File: src/rtl/hilo_pkg.sv
// Shared types and constants for the HI/LO accumulator file.
// Holds the MAC FSM state encoding, the mac_op encodings and the
// default geometry of the file.
package hilo_pkg;

    // MAC engine sequencing: accept, multiply, accumulate-and-commit.
    typedef enum logic [1:0] {
        IDLE = 2'd0,
        MUL  = 2'd1,
        ADD  = 2'd2
    } mac_state_t;

    // mac_op encodings.
    localparam logic MAC_ADD = 1'b0;
    localparam logic MAC_SUB = 1'b1;

    // Default geometry: 32-bit halves, four accumulator pairs.
    localparam int DEF_WIDTH   = 32;
    localparam int DEF_NUM_ACC = 4;

endpackage

File: src/rtl/hilo_mac_engine.sv
// Two-cycle multiply-accumulate engine for MADD/MSUB-class instructions.
// IDLE latches the request, MUL registers the 2*WIDTH product, and ADD
// combines it with the target accumulator value supplied by the file
// and raises the commit for one cycle. While 'hold' is high the engine
// waits in MUL, so a write to its target lands before the accumulate.
module hilo_mac_engine
    import hilo_pkg::*;
#(
    parameter int WIDTH = DEF_WIDTH,
    parameter int AW    = 2
) (
    input  logic               clk,
    input  logic               rst,
    input  logic               mac_valid,
    output logic               mac_ready,
    input  logic               mac_op,
    input  logic               mac_signed,
    input  logic [AW-1:0]      mac_acc,
    input  logic [WIDTH-1:0]   mac_a,
    input  logic [WIDTH-1:0]   mac_b,
    input  logic               hold,
    input  logic [2*WIDTH-1:0] acc_val,
    output logic               busy,
    output logic [AW-1:0]      busy_acc,
    output logic               commit_en,
    output logic [2*WIDTH-1:0] commit_val,
    output logic               mac_done
);

    mac_state_t         state;
    logic               op_q;
    logic               signed_q;
    logic [AW-1:0]      acc_q;
    logic [WIDTH-1:0]   a_q;
    logic [WIDTH-1:0]   b_q;
    logic [2*WIDTH-1:0] prod_q;
    logic [2*WIDTH-1:0] ext_a;
    logic [2*WIDTH-1:0] ext_b;

    // Extend the operands to 2*WIDTH so one truncated multiply serves
    // both the signed and the unsigned product.
    assign ext_a = signed_q ? {{WIDTH{a_q[WIDTH-1]}}, a_q} : {{WIDTH{1'b0}}, a_q};
    assign ext_b = signed_q ? {{WIDTH{b_q[WIDTH-1]}}, b_q} : {{WIDTH{1'b0}}, b_q};

    // Sequencer with registered handshake outputs; mac_done marks the ADD cycle.
    always_ff @(posedge clk) begin
        // NOTE: state is updated with non-blocking assignments so every
        // register samples the pre-edge value of every other register.
        if (!rst) begin
            state     <= IDLE;
            mac_ready <= 1'b1;
            mac_done  <= 1'b0;
            op_q      <= MAC_ADD;
            signed_q  <= 1'b0;
            acc_q     <= '0;
            a_q       <= '0;
            b_q       <= '0;
            prod_q    <= '0;
        end else begin
            case (state)
                IDLE: begin
                    if (mac_valid) begin
                        op_q      <= mac_op;
                        signed_q  <= mac_signed;
                        acc_q     <= mac_acc;
                        a_q       <= mac_a;
                        b_q       <= mac_b;
                        mac_ready <= 1'b0;
                        state     <= MUL;
                    end
                end
                MUL: begin
                    prod_q <= ext_a * ext_b;
                    if (!hold) begin
                        mac_done <= 1'b1;
                        state    <= ADD;
                    end
                end
                ADD: begin
                    mac_done  <= 1'b0;
                    mac_ready <= 1'b1;
                    state     <= IDLE;
                end
                default: begin
                    mac_done  <= 1'b0;
                    mac_ready <= 1'b1;
                    state     <= IDLE;
                end
            endcase
        end
    end

    assign busy       = ~mac_ready;
    assign busy_acc   = acc_q;
    assign commit_en  = mac_done;
    assign commit_val = (op_q == MAC_SUB) ? (acc_val - prod_q) : (acc_val + prod_q);

endmodule

File: src/rtl/hilo_acc_file.sv
// HI/LO accumulator file: NUM_ACC pairs of WIDTH-bit HI/LO registers
// with an EX read port, WB write port and a MADD/MSUB engine.
// Build option: define HILO_FWD_EN to forward MEM/WB writes into the
// read port and the accumulate operand; without it the file returns
// stored values and stalls EX (and the engine) on pending writes.
module hilo_acc_file
    import hilo_pkg::*;
#(
    parameter int WIDTH   = DEF_WIDTH,
    parameter int NUM_ACC = DEF_NUM_ACC,
    parameter int AW      = (NUM_ACC > 1) ? $clog2(NUM_ACC) : 1
) (
    input  logic             clk,
    input  logic             rst,
    input  logic [AW-1:0]    rd_acc,
    output logic [WIDTH-1:0] rd_hi,
    output logic [WIDTH-1:0] rd_lo,
    input  logic             mem_we_hi,
    input  logic             mem_we_lo,
    input  logic [AW-1:0]    mem_acc,
    input  logic [WIDTH-1:0] mem_hi,
    input  logic [WIDTH-1:0] mem_lo,
    input  logic             wb_we_hi,
    input  logic             wb_we_lo,
    input  logic [AW-1:0]    wb_acc,
    input  logic [WIDTH-1:0] wb_hi,
    input  logic [WIDTH-1:0] wb_lo,
    input  logic             mac_valid,
    output logic             mac_ready,
    input  logic             mac_op,
    input  logic             mac_signed,
    input  logic [AW-1:0]    mac_acc,
    input  logic [WIDTH-1:0] mac_a,
    input  logic [WIDTH-1:0] mac_b,
    output logic             mac_done,
    output logic             stall_req
);

    logic [WIDTH-1:0]   hi [NUM_ACC];
    logic [WIDTH-1:0]   lo [NUM_ACC];
    logic               busy;
    logic [AW-1:0]      busy_acc;
    logic               commit_en;
    logic [2*WIDTH-1:0] commit_val;
    logic [2*WIDTH-1:0] acc_val;
    logic               mac_hold;
    logic               busy_hit;

    hilo_mac_engine #(
        .WIDTH (WIDTH),
        .AW    (AW)
    ) u_mac (
        .clk        (clk),
        .rst        (rst),
        .mac_valid  (mac_valid),
        .mac_ready  (mac_ready),
        .mac_op     (mac_op),
        .mac_signed (mac_signed),
        .mac_acc    (mac_acc),
        .mac_a      (mac_a),
        .mac_b      (mac_b),
        .hold       (mac_hold),
        .acc_val    (acc_val),
        .busy       (busy),
        .busy_acc   (busy_acc),
        .commit_en  (commit_en),
        .commit_val (commit_val),
        .mac_done   (mac_done)
    );

    // Storage update: WB writes per half, then the MAC commit on both halves.
    always_ff @(posedge clk) begin
        // NOTE: the whole file is cleared on reset because the pipeline
        // reads HI/LO architecturally right after reset; this rules out
        // mapping it onto a RAM macro, which is fine at this size.
        if (!rst) begin
            for (int i = 0; i < NUM_ACC; i++) begin
                hi[i] <= '0;
                lo[i] <= '0;
            end
        end else begin
            for (int i = 0; i < NUM_ACC; i++) begin
                if (wb_we_hi && wb_acc == AW'(i)) hi[i] <= wb_hi;
                if (wb_we_lo && wb_acc == AW'(i)) lo[i] <= wb_lo;
                // NOTE: the last non-blocking assignment in the block wins,
                // so the MAC commit overrides a same-cycle WB write here.
                if (commit_en && busy_acc == AW'(i)) begin
                    hi[i] <= commit_val[2*WIDTH-1:WIDTH];
                    lo[i] <= commit_val[WIDTH-1:0];
                end
            end
        end
    end

    // EX read port: MEM pending write beats WB write beats stored value.
    always_comb begin
        // NOTE: outputs get a full default first so no path infers a latch.
        rd_hi = hi[rd_acc];
        rd_lo = lo[rd_acc];
`ifdef HILO_FWD_EN
        if (wb_we_hi && wb_acc == rd_acc)   rd_hi = wb_hi;
        if (wb_we_lo && wb_acc == rd_acc)   rd_lo = wb_lo;
        if (mem_we_hi && mem_acc == rd_acc) rd_hi = mem_hi;
        if (mem_we_lo && mem_acc == rd_acc) rd_lo = mem_lo;
`endif
    end

    // Accumulate operand for the engine's target, WB-forwarded when enabled.
    always_comb begin
        acc_val = {hi[busy_acc], lo[busy_acc]};
`ifdef HILO_FWD_EN
        if (wb_we_hi && wb_acc == busy_acc) acc_val[2*WIDTH-1:WIDTH] = wb_hi;
        if (wb_we_lo && wb_acc == busy_acc) acc_val[WIDTH-1:0]       = wb_lo;
`endif
    end

    assign busy_hit = busy && (rd_acc == busy_acc);

`ifdef HILO_FWD_EN
    assign mac_hold  = 1'b0;
    assign stall_req = busy_hit;
`else
    // Without forwarding, hold the engine until a WB write to its target
    // has landed, and stall EX while its source has a pending write.
    assign mac_hold  = busy && (wb_we_hi || wb_we_lo) && (wb_acc == busy_acc);
    assign stall_req = busy_hit
                     || ((mem_we_hi || mem_we_lo) && (mem_acc == rd_acc))
                     || ((wb_we_hi || wb_we_lo) && (wb_acc == rd_acc));

    logic unused_mem_data;
    assign unused_mem_data = ^{mem_hi, mem_lo};
`endif

endmodule

File: config.mk
export PLATFORM = ihp-sg13g2
export DESIGN_NAME = hilo_acc_file
export DESIGN_NICKNAME = d
export VERILOG_FILES = /design/src/rtl/hilo_pkg.sv /design/src/rtl/hilo_mac_engine.sv /design/src/rtl/hilo_acc_file.sv
export SDC_FILE = /design/constraint.sdc
export NUM_CORES = 2
export LEC_CHECK = 0
export BUFFER_PORTS_ARGS = -buffer_cell sg13g2_buf_2
export CAP_MARGIN = 0
export CORE_ASPECT_RATIO = 1.4
export CORE_MARGIN = 20
export CORE_UTILIZATION = 36
export DETAILED_ROUTE_END_ITERATION = 6
export SYNTH_ARGS = -nofsm -noshare
export SYNTH_HDL_FRONTEND = slang
export SYNTH_HIERARCHICAL = 1
export SYNTH_SLANG_ARGS = --single-unit
File: constraint.sdc
create_clock -name clk -period 10.3 [get_ports clk]
set_clock_uncertainty 0.15 [all_clocks]
set_input_delay 2.06 -clock clk [delete_from_list [all_inputs] [get_ports clk]]
set_output_delay 2.06 -clock clk [all_outputs]
set_load 0.005 [all_outputs]
==> impl_metrics.toml <==
[timing]
tns_ps = 0
drv_fanout = 0
rsz0062_at_grt = "false"
tightest_slew_ps = 759
fin_hold_ws_ps = 171
min_period_ps = 8970
fmax_mhz = 111
layout_worst_path_cycle_share_pct = 87.1
drv_slew = 0
finalHoldViolCount = 0
setup_violations = 0
maxSlewHeadroom_pct = 69.7

[pwr]
p_comb_share_pct = 43.5
ir_drop_mv = 2.09
power_switching_mw = 2.36
p_seq_share_pct = 34.4
powerDensity_nw_per_um2 = 37.3
intPower_mw = 4.24
p_leak_nw = 21300
p_sw_share_pct = 35.7
pwr-share-clk_pct = 22.1

[synth]
yosys_warnings = 4
avgSynthCellArea_um2 = 11.7
synthCells = 15700
synth_comb_area_leader = "simple AND/OR/NAND/NOR gates"
synth_compound_area_share_pct = 18.7
ys_seq_elements = 392
ys_seq_area_share_pct = 10.4
synth.cell_area_um2 = 185000
muxShareOfSynthArea_pct = 7.49
synth.distinct_cells = 43
post_synth_xor_area_fraction_pct = 22.8
synthSimpleGateAreaFrac_pct = 27.4

[routing]
ant_nets = 0
wl_metal4_um = 33200
routed_wl_um = 438000
drt-initial-drc-count = 6846
vias_per_cell = 6.59
first_pass_iters = 7
wl_per_cell_um = 28.4
drc = 0
wl_metal3_um = 176000
metal2_length_um = 228000
vias = 102000

[cts]
cts_buffers = 59
cts_buffer_depth = 3
cts_setup_buffers = 0
cts_resized = 0
clk_pin_slew_worst_paths_ps = 20
insertion_delay_ps = 350
cts_tree = "built"
htree_levels = 3
cts_hold_buf = 0
cts_root_buffer = "buf_16"
cts.sinks = 392

[die]
die_h_um = 888
dieWidth_um = 646
die_area_um2 = 573000
io_pins = 276
start_util_pct = 36.2
taps = 0
num_rows = 223
core_um2 = 510000

[placed_design]
portBuffers = 211
dpl.hpwl_um = 374000
place_area_um2 = 175000
routabilityCongestion = 0.499

[grt]
antenna_found_initial = 9
first_global_vias = 91600
grt_max_degree = 9
grt_remaining_overflow = 0
grt_pass1_wl_um = 652000
grt.total_usage_pct = 9.42

[setup_path]
arrival_ps = 9040
slowest_delay_ps = 470
critPathMaxFanout = 8
startpoint_type = "register"
critical-path-slowest-cell = "a221oi_1"
worstSetupEndpointType = "register"
path_class = "reg -> reg"
path_buf_inv = 7
crit_family = "compound AO/OA/AOI/OAI gates"
required_ps = 10370

[cells_and_area]
synthToLayoutAreaGrowth_pct = -3.79
fin_util_pct = 34.8
layout-drive-gt1-share_pct = 2.45
fin_area_um2 = 178000
fillerInstances = 34500
final_nets = 15600

[min_path]
min_path_type = "reg -> reg"

[flow_run]
timing.max_cap.violations = 0

[status]
status = "complete, no violations"
power by group through the flow:
| stage | sequential, mW | clock, mW | combinational (mW) |
|---|---|---|---|
| 5_1_grt | 2.29 | 1.52 | 3.18 |
| 6_report | 2.28 | 1.46 | 2.88 |
| 4_1_cts | 2.28 | 1.46 | 2.87 |
| 3_3_place_gp | 2.30 | 0 | 2.82 |
| 3_5_place_dp | 2.30 | 0 | 2.86 |
| 2_1_floorplan | 2.25 | 0 | 2.47 |
sequential cells by signal, indices dropped and copies added, names as in the netlist, 2 cells and up:
name,cells
u_mac/prod_q,64
u_mac/state,2
u_mac/a_q,32
hi,128
lo,128
u_mac/b_q,32
u_mac/busy_acc,2
logic make-up after synthesis:
family / after synthesis
xor+xnor: 2904
simple gates: 5938
compound gates: 3476
mux: 619
buf+inv: 2418
flops: 392
other cells: 2
cells in the mapped netlist, drive strengths merged:
| cell type | n | share of area, % |
|---|---|---|
| tiehi | 2 | 0.0079 |
| o21ai | 1428 | 7.0 |
| xor2 | 701 | 5.5 |
| nand2 | 2214 | 8.7 |
| nor4 | 97 | 0.66 |
| buf | 2069 | 12 |
| and4 | 64 | 0.50 |
| dlygate4sd2 | 1 | 0.0079 |
| a21oi | 1185 | 5.9 |
| a22oi | 354 | 2.1 |
| a21o | 351 | 2.4 |
| and3 | 175 | 1.2 |
| mux2 | 488 | 4.8 |
| xnor2 | 2203 | 17 |
| nand3 | 283 | 1.4 |
| dfrbpq | 392 | 10 |
| or3 | 96 | 0.66 |
| nand4 | 302 | 1.8 |
| nand3b | 41 | 0.28 |
| or2 | 316 | 1.6 |
| a221oi | 158 | 1.2 |
| inv | 348 | 1.0 |
| nor2 | 1082 | 4.3 |
| mux4 | 131 | 2.7 |
| and2 | 510 | 2.5 |
| nor2b | 198 | 0.98 |
| or4 | 28 | 0.22 |
| nor3 | 232 | 1.2 |
| nand2b | 300 | 1.5 |
cell usage in the layout (no fill, tap or decap), drive strengths merged:
master / Yosys / layout
nor2b: 198 / 198
nand3b: 41 / 41
mux2: 488 / 488
nor3: 232 / 232
a22oi: 354 / 354
antennanp: 0 / 1
nand2b: 300 / 300
or3: 96 / 96
and3: 175 / 175
xor2: 701 / 701
o21ai: 1428 / 1428
a21o: 351 / 351
xnor2: 2203 / 2203
inv: 348 / 349
nor4: 97 / 97
and4: 64 / 64
and2: 510 / 510
nand4: 302 / 302
nand2: 2214 / 2214
or4: 28 / 28
dfrbpq: 392 / 392
nand3: 283 / 283
or2: 316 / 316
a21oi: 1185 / 1185
mux4: 131 / 131
buf: 2069 / 1360
nor2: 1082 / 1082
tiehi: 2 / 392
a221oi: 158 / 158
through the flow:
stage | cells | setup slack, ps | power [mW]
floorplan | 16100 | 4080 | 4.72
global placement | 15400 | 1350 | 5.11
detailed placement | 15400 | 1270 | 5.16
CTS | 15400 | 1230 | 6.61
global route | 15400 | 384 | 6.99
finish | 15400 | 1330 | 6.62
layer usage:
metal | GRT usage [%] | share of wire, %
Metal2 | 24.4 | 52
Metal3 | 13.7 | 40
Metal4 | 0.619 | 7.6
Metal5 | 0 | 0.089
path summary, 6_finish.rpt:
kind,to,start,slack (ps),cells past startpoint
worst max-delay path,u_mac/prod_q[62]$_SDFFE_PN0P_,u_mac/a_q[5]$_SDFFE_PN0P_,1330,47
worst min register to register,u_mac/prod_q[29]$_SDFFE_PN0P_,u_mac/prod_q[29]$_SDFFE_PN0P_,170,2
worst min-delay path,u_mac/prod_q[29]$_SDFFE_PN0P_,u_mac/prod_q[29]$_SDFFE_PN0P_,170,2
worst max register to register,u_mac/prod_q[62]$_SDFFE_PN0P_,u_mac/a_q[5]$_SDFFE_PN0P_,1330,47
layout make-up:
| class | instances | area (µm²) | area share, % |
|---|---|---|---|
| Multi-Input combinational cell | 12900 | 141000 | 79.3 |
| Sequential cell | 392 | 19200 | 10.8 |
| Timing Repair Buffer | 1294 | 9800 | 5.51 |
| Clock buffer | 66 | 2990 | 1.68 |
| Tie cell | 392 | 2840 | 1.60 |
| Inverter | 348 | 1900 | 1.07 |
| Clock inverter | 1 | 7.26 | 0.00408 |
| Antenna cell | 1 | 5.44 | 0.00306 |
tightest hold or removal path: stages, from the launching register on:
cell and delay [ps]:
dfrbpq_1 190, nand2_1 50, a21oi_1 50
(Power assumes the default switching activity.)
